--- src/rtl/ctrl_pkg.sv ---
// Shared encodings for the multicycle RV32I controller: FSM states, opcodes,
// ALU operation codes and datapath mux selects.
package ctrl_pkg;

  typedef enum logic [3:0] {
    S_FETCH, S_DECODE, S_MEMADR, S_MEMREAD, S_MEMWB, S_MEMWRITE, S_EXECR,
    S_EXECI, S_ALUWB, S_BRANCH, S_JALR_T, S_JAL, S_LUI, S_AUIPC, S_TRAP
  } state_e;

  typedef enum logic [1:0] {
    ALUOP_ADD, ALUOP_SUB, ALUOP_RTYPE, ALUOP_ITYPE
  } alu_op_e;

  localparam logic [6:0] OP_LOAD   = 7'b0000011;
  localparam logic [6:0] OP_STORE  = 7'b0100011;
  localparam logic [6:0] OP_RTYPE  = 7'b0110011;
  localparam logic [6:0] OP_ITYPE  = 7'b0010011;
  localparam logic [6:0] OP_BRANCH = 7'b1100011;
  localparam logic [6:0] OP_JAL    = 7'b1101111;
  localparam logic [6:0] OP_JALR   = 7'b1100111;
  localparam logic [6:0] OP_LUI    = 7'b0110111;
  localparam logic [6:0] OP_AUIPC  = 7'b0010111;

  localparam logic [3:0] ALU_ADD  = 4'b0000;
  localparam logic [3:0] ALU_SUB  = 4'b0001;
  localparam logic [3:0] ALU_AND  = 4'b0010;
  localparam logic [3:0] ALU_OR   = 4'b0011;
  localparam logic [3:0] ALU_XOR  = 4'b0100;
  localparam logic [3:0] ALU_SLT  = 4'b0101;
  localparam logic [3:0] ALU_SLTU = 4'b0110;
  localparam logic [3:0] ALU_SLL  = 4'b0111;
  localparam logic [3:0] ALU_SRL  = 4'b1000;
  localparam logic [3:0] ALU_SRA  = 4'b1001;

  localparam logic [1:0] RES_ALUOUT = 2'b00;
  localparam logic [1:0] RES_DATA   = 2'b01;
  localparam logic [1:0] RES_ALU    = 2'b10;

  localparam logic [1:0] SRCA_PC    = 2'b00;
  localparam logic [1:0] SRCA_OLDPC = 2'b01;
  localparam logic [1:0] SRCA_RS1   = 2'b10;
  localparam logic [1:0] SRCA_ZERO  = 2'b11;

  localparam logic [1:0] SRCB_RS2  = 2'b00;
  localparam logic [1:0] SRCB_IMM  = 2'b01;
  localparam logic [1:0] SRCB_FOUR = 2'b10;

  localparam logic [2:0] IMM_I = 3'b000;
  localparam logic [2:0] IMM_S = 3'b001;
  localparam logic [2:0] IMM_B = 3'b010;
  localparam logic [2:0] IMM_J = 3'b011;
  localparam logic [2:0] IMM_U = 3'b100;

endpackage

--- src/rtl/alu_decoder_ext.sv ---
// Maps the controller's ALU op class plus funct3/funct7b5 onto the ALU code.
module alu_decoder_ext
  import ctrl_pkg::*;
#(
  parameter int unsigned ALU_CTRL_W = 4
) (
  input  alu_op_e               alu_op,
  input  logic [2:0]            funct3,
  input  logic                  funct7b5,
  output logic [ALU_CTRL_W-1:0] alu_control
);

  logic [3:0] code;

  always_comb begin
    code = ALU_ADD;
    case (alu_op)
      ALUOP_ADD: code = ALU_ADD;
      ALUOP_SUB: code = ALU_SUB;
      default: begin
        case (funct3)
          // bit 30 of an I-type add is immediate data, so only R-type subtracts
          3'b000:  code = (alu_op == ALUOP_RTYPE && funct7b5) ? ALU_SUB : ALU_ADD;
          3'b001:  code = ALU_SLL;
          3'b010:  code = ALU_SLT;
          3'b011:  code = ALU_SLTU;
          3'b100:  code = ALU_XOR;
          3'b101:  code = funct7b5 ? ALU_SRA : ALU_SRL;
          3'b110:  code = ALU_OR;
          default: code = ALU_AND;
        endcase
      end
    endcase
  end

  assign alu_control = ALU_CTRL_W'(code);

endmodule

--- src/rtl/multicycle_control_unit.sv ---
// Multicycle RV32I controller: state register, next-state logic and a
// combinational output decode driving every datapath mux and enable.
module multicycle_control_unit
  import ctrl_pkg::*;
#(
  parameter bit          EN_MEM_WAIT = 1'b1,
  parameter int unsigned ALU_CTRL_W  = 4
) (
  input  logic                  clk,
  input  logic                  reset,
  input  logic [6:0]            op,
  input  logic [2:0]            funct3,
  input  logic                  funct7b5,
  input  logic                  zero,
  input  logic                  lt,
  input  logic                  ltu,
  input  logic                  mem_ready,
  output logic                  mem_req,
  output logic                  pc_write,
  output logic                  adr_src,
  output logic                  ir_write,
  output logic                  mem_write,
  output logic                  reg_write,
  output logic [1:0]            result_src,
  output logic [1:0]            alu_src_a,
  output logic [1:0]            alu_src_b,
  output logic [2:0]            imm_src,
  output logic [ALU_CTRL_W-1:0] alu_control,
  output logic                  illegal
);

  if (ALU_CTRL_W < 4) begin : g_bad_width
    $error("multicycle_control_unit: ALU_CTRL_W must be at least 4");
  end

  state_e  state_q, state_d;
  alu_op_e alu_op;
  logic    ready;
  logic    taken;
  logic    bad_branch;

  assign ready      = EN_MEM_WAIT ? mem_ready : 1'b1;
  assign bad_branch = (funct3 == 3'b010) || (funct3 == 3'b011);

  always_comb begin
    taken = 1'b0;
    case (funct3)
      3'b000:  taken = zero;
      3'b001:  taken = !zero;
      3'b100:  taken = lt;
      3'b101:  taken = !lt;
      3'b110:  taken = ltu;
      3'b111:  taken = !ltu;
      default: taken = 1'b0;
    endcase
  end

  always_ff @(posedge clk) begin
    if (reset) state_q <= S_FETCH;
    else       state_q <= state_d;
  end

  always_comb begin
    state_d = state_q;
    case (state_q)
      S_FETCH:    if (ready) state_d = S_DECODE;
      S_DECODE: begin
        case (op)
          OP_LOAD, OP_STORE: state_d = S_MEMADR;
          OP_RTYPE:          state_d = S_EXECR;
          OP_ITYPE:          state_d = S_EXECI;
          OP_BRANCH:         state_d = S_BRANCH;
          OP_JAL:            state_d = S_JAL;
          OP_JALR:           state_d = S_JALR_T;
          OP_LUI:            state_d = S_LUI;
          OP_AUIPC:          state_d = S_AUIPC;
          default:           state_d = S_TRAP;
        endcase
      end
      S_MEMADR:   state_d = (op == OP_LOAD) ? S_MEMREAD : S_MEMWRITE;
      S_MEMREAD:  if (ready) state_d = S_MEMWB;
      S_MEMWRITE: if (ready) state_d = S_FETCH;
      S_MEMWB:    state_d = S_FETCH;
      S_EXECR,
      S_EXECI:    state_d = S_ALUWB;
      S_ALUWB:    state_d = S_FETCH;
      S_BRANCH:   state_d = bad_branch ? S_TRAP : S_FETCH;
      S_JALR_T:   state_d = S_JAL;
      S_JAL,
      S_LUI,
      S_AUIPC:    state_d = S_ALUWB;
      default:    state_d = S_TRAP;
    endcase
  end

  // Reset gates the decode so no strobe escapes while the state is reloading.
  always_comb begin
    mem_req    = 1'b0;
    pc_write   = 1'b0;
    adr_src    = 1'b0;
    ir_write   = 1'b0;
    mem_write  = 1'b0;
    reg_write  = 1'b0;
    result_src = RES_ALUOUT;
    alu_src_a  = SRCA_PC;
    alu_src_b  = SRCB_RS2;
    imm_src    = IMM_I;
    alu_op     = ALUOP_ADD;
    illegal    = 1'b0;
    if (!reset) begin
      case (state_q)
        S_FETCH: begin
          mem_req   = 1'b1;
          alu_src_b = SRCB_FOUR;
          if (ready) begin
            ir_write   = 1'b1;
            pc_write   = 1'b1;
            result_src = RES_ALU;
          end
        end
        S_DECODE: begin
          alu_src_a = SRCA_OLDPC;
          alu_src_b = SRCB_IMM;
          imm_src   = (op == OP_JAL) ? IMM_J : IMM_B;
        end
        S_MEMADR: begin
          alu_src_a = SRCA_RS1;
          alu_src_b = SRCB_IMM;
          imm_src   = (op == OP_STORE) ? IMM_S : IMM_I;
        end
        S_MEMREAD: begin
          mem_req = 1'b1;
          adr_src = 1'b1;
        end
        S_MEMWRITE: begin
          mem_req   = 1'b1;
          adr_src   = 1'b1;
          mem_write = 1'b1;
        end
        S_MEMWB: begin
          reg_write  = 1'b1;
          result_src = RES_DATA;
        end
        S_EXECR: begin
          alu_src_a = SRCA_RS1;
          alu_op    = ALUOP_RTYPE;
        end
        S_EXECI: begin
          alu_src_a = SRCA_RS1;
          alu_src_b = SRCB_IMM;
          alu_op    = ALUOP_ITYPE;
        end
        S_ALUWB:  reg_write = 1'b1;
        S_BRANCH: begin
          alu_src_a = SRCA_RS1;
          alu_op    = ALUOP_SUB;
          pc_write  = taken && !bad_branch;
        end
        S_JALR_T: begin
          alu_src_a = SRCA_RS1;
          alu_src_b = SRCB_IMM;
        end
        S_JAL: begin
          pc_write  = 1'b1;
          alu_src_a = SRCA_OLDPC;
          alu_src_b = SRCB_FOUR;
        end
        S_LUI: begin
          alu_src_a = SRCA_ZERO;
          alu_src_b = SRCB_IMM;
          imm_src   = IMM_U;
        end
        S_AUIPC: begin
          alu_src_a = SRCA_OLDPC;
          alu_src_b = SRCB_IMM;
          imm_src   = IMM_U;
        end
        default:  illegal = 1'b1;
      endcase
    end
  end

  alu_decoder_ext #(
    .ALU_CTRL_W (ALU_CTRL_W)
  ) u_alu_dec (
    .alu_op      (alu_op),
    .funct3      (funct3),
    .funct7b5    (funct7b5),
    .alu_control (alu_control)
  );

endmodule

--- config.mk ---
export PLATFORM = asap7
export DESIGN_NAME = multicycle_control_unit
export DESIGN_NICKNAME = d
export VERILOG_FILES = /design/src/rtl/ctrl_pkg.sv /design/src/rtl/alu_decoder_ext.sv /design/src/rtl/multicycle_control_unit.sv
export SDC_FILE = /design/constraint.sdc
export NUM_CORES = 1
export LEC_CHECK = 0
export BUFFER_PORTS_ARGS = -buffer_cell BUFx2_ASAP7_75t_R
export CORE_UTILIZATION = 51
export CORNER = TC
export DETAILED_ROUTE_END_ITERATION = 10
export PLACE_DENSITY = 0.9
export SLEW_MARGIN = 10
export SYNTH_ARGS = -nofsm -noshare
export SYNTH_HDL_FRONTEND = slang
export SYNTH_SLANG_ARGS = --single-unit
--- constraint.sdc ---
# times in ps, capacitances in fF
create_clock -name clk -period 360 [get_ports clk]
set_input_delay 72 -clock clk [delete_from_list [all_inputs] [get_ports clk]]
set_output_delay 72 -clock clk [all_outputs]
set_load 5 [all_outputs]
==> summary.md, run 1 <==
| Metric | Value |
|---|---|
| Status | finished clean |
| Vias per inst | between 6 and 7 |
| Startpoint class of the critical path | flop |
| Biggest regs | state_q: 4 flops |
| Max Cap Violations | 0 |
| Post-Syn Nets | 153 |
| Post-route insts no fill | around 210 |
| # IOs | 37 |
| Number of DRC markers in iteration 0 | 32 |
| Final Cycle Share | about 98% |
| Finish-stage setup viols | 0 |
| Setup ws final | approximately 6.7 ps |
| CTS sink count | 4 |
| Final Critical Period | around 350 ps |
| Total grt overflow | 0 |
| Routed wl M4 | about 46 um |
| DRC Markers | 0 |
| CTS max path bufs | 2 |
| CP max FO | 6 |
| Library cells used by synthesis | 27 |
| Internal | 0.143 mW |
| Largest net degree at the start of global routing | 15 |
| Die width | 7.21 um |
| Post-CTS setup buffer count | 0 |
| Worst Tran Pin Value | roughly 84 ps |
| Worst-Skew Late Latency | roughly 35 ps |
| Post-Syn Instances | 136 |
| Die area | around 52 um^2 |
| M2 wire length | 113 um |
| # fillers | about 140 |
| Clock power share | between 4 and 5% |
| Share of power burned in registers | 11.9% |
| GPL Wtd Cong | between 0.4 and 0.5 |
| RSZ-0062 raised after global routing | no |
| FMAX | 2.83 GHz |
| Port bufs | 36 |
| Combinational share of power | between 80 and 90% |
| Avg Inst Size Synth | slightly above 0.1 um^2 |
| Headroom to the max-slew limit | roughly three quarters |
| Synthesis-to-layout area growth | 27.0% |
| Pleak | roughly 16 nW |
| Seq/Total Area, Yosys | approximately 8.4% |
| NetSw | around 0.14 mW |
| TritonCTS Buffers | 3 |
| CP endpoint kind | output pin |
| Worst Skew | 1.25 ps |
| Number of global-route vias before repair | between 1000 and 1500 |
| Ant diodes | 0 |
| Core Area | roughly 25 um^2 |
| First-pass iteration count of the detailed router | 2 |
| CTS tree | built |
| WL final | 349 um |
| Clk root buf | BUFx2 |
| Cts hold-fix bufs | 0 |
| Inst Count DP | just over 200 |
| Switching Share | approximately half |
| Hold Violations, Final | 0 |
| Via count | approximately 1400 |
| Critical path class | flop to output pin |
| Peak supply drop | 8.29 mV |
| H-tree depth | 1 |
| Rows | 18 |
| Share of post-route cells with drive strength above 1 | 49.4% |
| HP Class | input pin to flop |
| Die Ht | around 7.2 um |
| Fraction of registers with async set/reset | 0% |
| Nets@finish | 191 |
| WL M3 | between 150 and 200 um |
| CP Data Arrival Time | ~280 ps |
| Antenna Nets Post-Route | 0 |
| Synth warnings | 1 |
| Global-route wire length before repair | about 570 um |
| Post-cts gate resize count | 0 |
| Setup tns final | 0 ps |
| CP Data Required Time | ~290 ps |
| Top reg by flops | state_q |
| Gr usage total | 8.23% |
| Routed len/inst | between 1.5 and 2 um |
| Post-DP HPWL | approximately 280 um |
| Mapped cell area | roughly 14 um^2 |
| Dominant synthesized flop cell | DFFHQNx1 |
| Seq cells post-synth | 4 |
| CTS clk-pin slew, worst paths | around 11 ps |
| Power per cell area | 16300 nW/um^2 |
| Starting density of the core | a little under three fifths |
| Max Slew Vio Count | 0 |
| Flip-flop count of the largest register after layout | 4 |
| Pre-CTS setup slack | between 40 and 50 ps |
## power groups by stage
stage	sequential (mW)	clock, mW	combinational (mW)
3_3_place_gp	0.0340	0	0.232
6_report	0.0340	0.0140	0.237
3_5_place_dp	0.0339	0	0.236
2_1_floorplan	0.0339	0	0.197
4_1_cts	0.0340	0.0138	0.236
5_1_grt	0.0345	0.0146	0.246
## Yosys cell counts, types with 2 or more instances
library cell	number	share of area, %
NAND2x1	10	6.3
INVx1	14	4.4
XOR2x2	3	3.5
AO221x1	2	2.1
OA211x2	7	5.9
XNOR2x2	3	3.5
AND4x1	9	6.6
OR2x2	5	3.2
AND3x1	13	8.2
DFFHQNx1	4	8.4
AO32x1	3	2.5
AND5x1	3	2.5
AOI211x1	2	2.5
NOR2x1	10	6.3
BUFx2	9	4.7
OR4x1	4	3.0
OA21x2	12	8.9
AND2x2	7	4.4
OR3x1	5	3.2
AO21x1	4	2.5
## cell usage in the layout (no fill, tap or decap)
master,instances
AOI211x1,2
NOR2x1,10
DFFHQNx1,4
AO221x1,2
OR3x1,5
BUFx6f,1
OA21x2,12
AO22x1,1
OR2x2,5
NOR3x1,1
AO32x1,3
AND4x1,9
XOR2x1,1
AND3x1,13
XOR2x2,3
AND4x2,1
AO21x1,4
BUFx3,7
XNOR2x2,3
AND5x1,3
OA211x2,7
BUFx2,39
AND2x2,7
INVx1,14
NAND2x1,10
AOI22x1,1
OR4x1,4
## cell type report
class / instances / area, um^2 / share of cell area [%]
multi-input combinational: 107 / 11.1 / 63.4
inverter: 14 / 0.612 / 3.49
timing repair buffer: 44 / 3.38 / 19.3
sequential: 4 / 1.17 / 6.64
tap: 36 / 1.05 / 5.98
clock buffer: 3 / 0.219 / 1.25
## logic make-up after synthesis
group                     share of synthesized area [%]
buffers and inverters                              11.1
DFF                                                8.44
xor gates and xnor gates                           8.23
and+or+nand+nor                                    45.8
AOI/OAI and AO/OA                                  26.5
## per-stage QoR
| stage | hold WS (ps) | instance area (um^2) | total power [mW] | util, % |
|---|---|---|---|---|
| 2_1_floorplan | 96.0 | 13.8 | 0.230 | - |
| 6_report | 65.4 | 17.6 | 0.286 | 70.4 |
| 4_1_cts | 65.9 | 17.6 | 0.284 | 70.4 |
| 5_1_grt | 66.9 | 17.6 | 0.295 | 70.4 |
| 3_3_place_gp | 94.8 | 17.3 | 0.266 | 69.5 |
| 3_5_place_dp | 96.1 | 17.3 | 0.270 | 69.5 |
## routing by layer
layer	GRT usage [%]	share of wire (%)
M2	17.2	32
M3	17.6	48
M4	3.03	13
M5	2.01	6.0
M6	0	0
M7	0	0
## worst max-delay path, stage by stage, from the launching register on
cell and delay (ps):
DFFHQNx1 62, AND2x2 38, AND3x1 31, AND3x1 22
AO32x1 29, OA211x2 35, BUFx2 28
## final timing paths
check,slack [ps],to,cells past startpoint,from
setup / recovery,7,imm_src[0],6,state_q[1]
hold / removal,65,state_q[3],2,reset
setup reg to reg,94,state_q[2],6,state_q[1]
hold reg to reg,98,state_q[0],3,state_q[0]
No activity file was read; power rests on OpenSTA's default activity.
==> run 2: changes to the inputs <==
--- a/config.mk
+++ b/config.mk
@@ -5,11 +5,11 @@
 export SDC_FILE = /design/constraint.sdc
 export NUM_CORES = 1
 export LEC_CHECK = 0
-export BUFFER_PORTS_ARGS = -buffer_cell BUFx2_ASAP7_75t_R
+export BUFFER_PORTS_ARGS = -buffer_cell BUFx3_ASAP7_75t_R
 export CORE_UTILIZATION = 51
 export CORNER = TC
 export DETAILED_ROUTE_END_ITERATION = 10
-export PLACE_DENSITY = 0.9
+export PLACE_DENSITY_LB_ADDON = 0.15
 export SLEW_MARGIN = 10
 export SYNTH_ARGS = -nofsm -noshare
 export SYNTH_HDL_FRONTEND = slang
==> run 2 against run 1 <==
Effect of this change: clock power fell by 4%; clock skew up 0.21 ps; core utilization rose by 1.8 points; via count is 0.42% higher; first-iteration DRC count up 120%; combinational power up 2%; worst hold slack worse by 6.3 ps; fmax up 1.5%; non-clock buffer count is 1 lower; cell count decreased by 0.48%; largest power group unchanged.
==> summary.md, run 2 (synthesis gave the netlist of run 1 again) <==
| Metric | Value |
|---|---|
| FMAX | 2.87 GHz (+1.5%) |
| GPL Wtd Cong | 0.497 (+2.7%) |
| Finished Cell Area | 18.0 um^2 (+2.5%) |
| Hold Violations, Final | 0 (unchanged) |
| RSZ-0062 raised after global routing | no |
| CP max stage cell | DFFHQNx1 |
| Clk root buf | BUFx2 |
| CP Data Required Time | 288 ps (about the same) |
| Most common cell after layout, fill and taps aside | BUFx3 |
| Post-DP HPWL | 262 um (-5.5%) |
| Starting density of the core | 55.4% (unchanged) |
| CP Data Arrival Time | 276 ps (-5 ps) |
| Via count | 1444 (+0.42%) |
| R2r startpoint | state_q[2] |
| CTS max path bufs | 2 (unchanged) |
| Pleak | 17.7 nW (+9.7%) |
| Worst R2R Setup Slack | 99 ps (+6 ps) |
| Dominant delay contributor by cell family on the critical path | flip-flops |
| CTS sink count | 4 (unchanged) |
| Vias per inst | 6.98 (+0.90%) |
| Core Area | 24.9 um^2 (unchanged) |
| # IOs | 37 (unchanged) |
| CP endpoint kind | output pin |
| Max Slew Vio Count | 0 (unchanged) |
| Nets@finish | 190 (-0.52%) |
| Global-route wire length before repair | 554 um (-1.9%) |
| First-pass iteration count of the detailed router | 2 (unchanged) |
| Critical Path, Cell by Cell | BUFx6f, AND4x1, AO32x1, OA211x2, BUFx3 |
| Port bufs | 36 (unchanged) |
| TritonCTS Buffers | 3 (unchanged) |
| Die Ht | 7.21 um (unchanged) |
| # fillers | 167 (+18%) |
| Post-cts gate resize count | 0 (unchanged) |
| Worst-Skew Late Latency | 34 ps (about the same) |
| Beginning of the worst hold path | reset |
| Antenna Nets Post-Route | 0 (unchanged) |
| Post-CTS setup buffer count | 0 (unchanged) |
| Startpoint class of the critical path | flop |
| Share of post-route cells with drive strength above 1 | 49.1% (-0.30 points) |
| Reg-to-Reg End | state_q[2] |
| CP Buf/Inv Count | 2 (+1) |
| Headroom to the max-slew limit | 70.3% (-3.3 points) |
| Ant diodes | 0 (unchanged) |
| WHS Endpoint | state_q[3] |
| Cts hold-fix bufs | 0 (unchanged) |
| Placed cell area | 17.8 um^2 (+2.5%) |
| Flip-flop count of the largest register after layout | 4 (unchanged) |
| Number of DRC markers in iteration 0 | 70 (+120%) |
| Total grt overflow | 0 (unchanged) |
| Worst hold stages | 2 (unchanged) |
| WL final | 328 um (-6.0%) |
| HP Class | input pin to flop |
| CP max FO | 13 (+7) |
| Number of global-route vias before repair | 1270 (-3.6%) |
| Setup tns final | 0 ps (unchanged) |
| Final Critical Period | 348 ps (-5.35 ps) |
| Final Cycle Share | 96.7% (-1.5 points) |
| Top reg by flops | state_q |
| Finish-stage setup viols | 0 (unchanged) |
| Biggest regs | state_q: 4 flops |
| Slowest stage delay, CP | 86 ps (+24 ps) |
| Most frequent cells in the layout | BUFx3, INVx1, AND3x1 |
| Peak supply drop | 8.08 mV (-2.6%) |
| Synthesis-to-layout area growth | 30.2% |
| Worst Tran Pin Value | 94.9 ps (+10.7 ps) |
| Routed len/inst | 1.58 um (-5.6%) |
| Max Cap Violations | 0 (unchanged) |
| CTS clk-pin slew, worst paths | 10 ps (about the same) |
| Worst-case reg-to-reg path depth | 6 (unchanged) |
| Largest net degree at the start of global routing | 15 (unchanged) |
| Critical path class | flop to output pin |
| Multi-input logic area | 11.1 um^2 (unchanged) |
| Reg area | 1.17 um^2 (unchanged) |
| Status | finished clean |
| DRC Markers | 0 (unchanged) |
| Die area | 51.9 um^2 (unchanged) |
| Die width | 7.21 um (unchanged) |
| Gr usage total | 7.85% (-0.38 points) |
| Rows | 18 (unchanged) |
| Worst Skew | 1.45 ps (+0.205 ps) |
| CTS tree | built |
| Power per cell area | 16000 nW/um^2 (-1.5%) |
| H-tree depth | 1 (unchanged) |
-- run 2: where the power goes --
part	switching [mW]	internal, mW
Sequential	0.00853	0.0253
Clock	0.00501	0.00836
Combinational	0.127	0.114
Total	0.140	0.148
-- run 2: worst max-delay path by stage --
stage / from / endpoint / slack [ps] / cells past startpoint
after detailed placement: funct3[0] / pc_write / 52 / 7
after global placement: state_q[3] / imm_src[0] / 53 / 5
after CTS: state_q[3] / imm_src[0] / 14 / 5
after floorplan: state_q[3] / result_src[1] / 56 / 4
final: state_q[3] / imm_src[0] / 12 / 5
after global routing: state_q[3] / imm_src[0] / 5 / 5
-- run 2: per-layer routing --
layer	routed length (um)	track usage, %	part of all wire (%)
M2	117	17.8	36
M3	153	16.0	47
M4	45	2.54	14
M5	11	1.68	3.4
M6	0	0	0
M7	0	0	0
-- run 2: through the flow --
| step | hold slack [ps] | std cells | setup slack, ps | util (%) | total power, mW |
|---|---|---|---|---|---|
| global route | 58.8 | 207 | 5.43 | 72.2 | 0.298 |
| detailed placement | 95.6 | 204 | 52.0 | 71.3 | 0.273 |
| floorplan | 96.0 | 136 | 55.9 | - | 0.230 |
| finish | 59.1 | 207 | 12.0 | 72.2 | 0.288 |
| CTS | 58.7 | 207 | 14.0 | 72.2 | 0.288 |
| global placement | 94.9 | 204 | 52.9 | 71.3 | 0.272 |
-- run 2: layout make-up --
class,count,share of cell area [%]
Clock buffer,3,1.22
Inverter,14,3.40
Multi-Input combinational cell,107,61.8
Sequential cell,4,6.48
Tap cell,36,5.83
Timing Repair Buffer,43,21.2
==> run 3: changes to the inputs <==
--- a/config.mk
+++ b/config.mk
@@ -9,7 +9,7 @@
 export CORE_UTILIZATION = 51
 export CORNER = TC
 export DETAILED_ROUTE_END_ITERATION = 10
-export PLACE_DENSITY_LB_ADDON = 0.15
+export PLACE_DENSITY = 0.89
 export SLEW_MARGIN = 10
 export SYNTH_ARGS = -nofsm -noshare
 export SYNTH_HDL_FRONTEND = slang
==> run 3 against run 2 <==
Effect of this change: global-route usage rose by 0.52 points; final area fell by 0.81%; non-clock buffer count fell by 1; sequential cell count did not move; total power fell by 0.26%; wire length rose by 5.2%; clock power rose by 7%; via count fell by 1.8%; combinational power barely moved; sequential power rose by 1%; critical path type unchanged; largest power group unchanged.
==> summary.md, run 3 (synthesis gave the netlist of run 1 again) <==
| Metric | Value |
|---|---|
| Status | finished clean |
| Multi-input logic area | 11.1 um^2 (unchanged) |
| Reg area | 1.17 um^2 (unchanged) |
| Synthesis-to-layout area growth | 29.1% |
| Pleak | 17.4 nW (-1.4%) |
| Power per cell area | 16100 nW/um^2 (+0.55%) |
| Total grt overflow | 0 (unchanged) |
| Die Ht | 7.21 um (unchanged) |
| Post-cts gate resize count | 0 (unchanged) |
| Startpoint class of the critical path | flop |
| Global-route wire length before repair | 563 um (+1.6%) |
| CP max stage cell | DFFHQNx1 |
| Worst-case reg-to-reg path depth | 6 (unchanged) |
| Cts hold-fix bufs | 0 (unchanged) |
| Most frequent CP cell | BUFx3 |
| Peak supply drop | 7.03 mV (-13%) |
| Most frequent cells in the layout | BUFx3, INVx1, AND3x1 |
| DRC Markers | 0 (unchanged) |
| Largest net degree at the start of global routing | 15 (unchanged) |
| Final Critical Period | 351 ps (+2.78 ps) |
| Starting density of the core | 55.4% (unchanged) |
| Nets@finish | 189 (-0.53%) |
| Post-DP HPWL | 284 um (+8.4%) |
| Hold slack final | 58.3 ps (-0.783 ps) |
| Vias per inst | 6.88 (-1.3%) |
| Routed len/inst | 1.67 um (+5.7%) |
| Worst hold stages | 2 (unchanged) |
| Port bufs | 36 (unchanged) |
| Placed cell area | 17.6 um^2 (-0.82%) |
| Clk root buf | BUFx2 |
| Die width | 7.21 um (unchanged) |
| Number of DRC markers in iteration 0 | 34 (-51%) |
| GPL Wtd Cong | 0.505 (+1.5%) |
| CTS tree | built |
| Ant diodes | 0 (unchanged) |
| Critical path class | flop to output pin |
| CP max FO | 10 (-3) |
| Hold Violations, Final | 0 (unchanged) |
| Headroom to the max-slew limit | 74.4% (+4.0 points) |
| WHS Endpoint | state_q[3] |
| WL final | 345 um (+5.2%) |
| Finish-stage setup viols | 0 (unchanged) |
| RSZ-0062 raised after global routing | no |
| CTS max path bufs | 2 (unchanged) |
| Number of global-route vias before repair | 1358 (+6.9%) |
| TritonCTS Buffers | 3 (unchanged) |
| Antenna Nets Post-Route | 0 (unchanged) |
| R2r startpoint | state_q[2] |
| CP Buf/Inv Count | 2 (unchanged) |
| Slowest stage delay, CP | 78 ps (-7 ps) |
| Top reg by flops | state_q |
| Core Area | 24.9 um^2 (unchanged) |
| Finished Cell Area | 17.8 um^2 (-0.81%) |
| Die area | 51.9 um^2 (unchanged) |
| Worst R2R Setup Slack | 84 ps (-15 ps) |
| Via count | 1418 (-1.8%) |
| Critical Path, Cell by Cell | BUFx3, OR3x1, OA21x2, OA211x2, NOR2x1, BUFx3 |
| # fillers | 145 (-13%) |
| CP endpoint kind | output pin |
| Biggest regs | state_q: 4 flops |
| Post-CTS setup buffer count | 0 (unchanged) |
| CTS clk-pin slew, worst paths | 11 ps (about the same) |
| CP Data Arrival Time | 279 ps (+3 ps) |
| Final Cycle Share | 97.4% (+0.77 points) |
| Max Slew Vio Count | 0 (unchanged) |
| Max Cap Violations | 0 (unchanged) |
| Gr usage total | 8.36% (+0.52 points) |
| Dominant delay contributor by cell family on the critical path | flip-flops |
| Rows | 18 (unchanged) |
| # IOs | 37 (unchanged) |
| CP Data Required Time | 288 ps (about the same) |
| Worst Tran Pin Value | 82.1 ps (-12.9 ps) |
| Worst Skew | 1.18 ps (-0.271 ps) |
| Share of post-route cells with drive strength above 1 | 48.8% (-0.30 points) |
| First-pass iteration count of the detailed router | 4 (+2) |
| Setup crit start | state_q[3] |
| Most common cell after layout, fill and taps aside | BUFx3 |
| HP Class | input pin to flop |
| Setup tns final | 0 ps (unchanged) |
| Reg-to-Reg End | state_q[2] |
| FMAX | 2.85 GHz (-0.79%) |
| Worst-Skew Late Latency | 35 ps (about the same) |
| H-tree depth | 1 (unchanged) |
| Beginning of the worst hold path | reset |
| Flip-flop count of the largest register after layout | 4 (unchanged) |
| CTS sink count | 4 (unchanged) |
[run 3: cell count changes in the layout (fill, tap and decap cells not counted)]
| cell | previous run | this run |
|---|---|---|
| BUFx6f | 1 | 0 |
[run 3: layout make-up]
class / count / share of cell area [%]
Tap cell: 36 / 5.88
Clock buffer: 3 / 1.23
Inverter: 14 / 3.43
Multi-Input combinational cell: 107 / 62.3
Sequential cell: 4 / 6.54
Timing Repair Buffer: 42 / 20.6
[run 3: power breakdown]
group,switching [mW],internal (mW),leakage [nW]
clock,0.00591,0.00839,0.205
sequential,0.00891,0.0253,0.903
combinational,0.127,0.112,16.3
total,0.141,0.146,17.4
[run 3: stage by stage]
stage	setup slack [ps]	std cells	utilization, %	total power [mW]
floorplan	55.9	136	-	0.230
global placement	44.8	203	70.7	0.269
detailed placement	42.4	203	70.7	0.272
CTS	9.94	206	71.6	0.286
global route	0.430	206	71.6	0.297
finish	9.23	206	71.6	0.287
[run 3: metal layers]
layer / vias to the layer above / wire length (um) / global-route usage (%)
M1: 559 / - / -
M7: - / 0 / 0
M4: 25 / 50 / 3.93
M2: 714 / 110 / 18.2
M3: 120 / 162 / 15.9
M5: 0 / 21 / 3.02
M6: 0 / 0 / 0
[run 3: worst register-to-register path: cells and delay by family (launching register included)]
family,cells,stage delay (ps)
xor+xnor,1,32
simple gates,3,101
buf+inv,1,39
compound gates,1,26
flops,1,66
[run 3: worst max-delay path by stage]
stage / end / slack (ps) / cells after the start
floorplan: result_src[1] / 56 / 4
global route: alu_src_a[1] / 0.4 / 6
global placement: alu_control[0] / 45 / 6
CTS: imm_src[0] / 10 / 6
finish: alu_src_a[1] / 9 / 6
detailed placement: alu_control[0] / 42 / 6
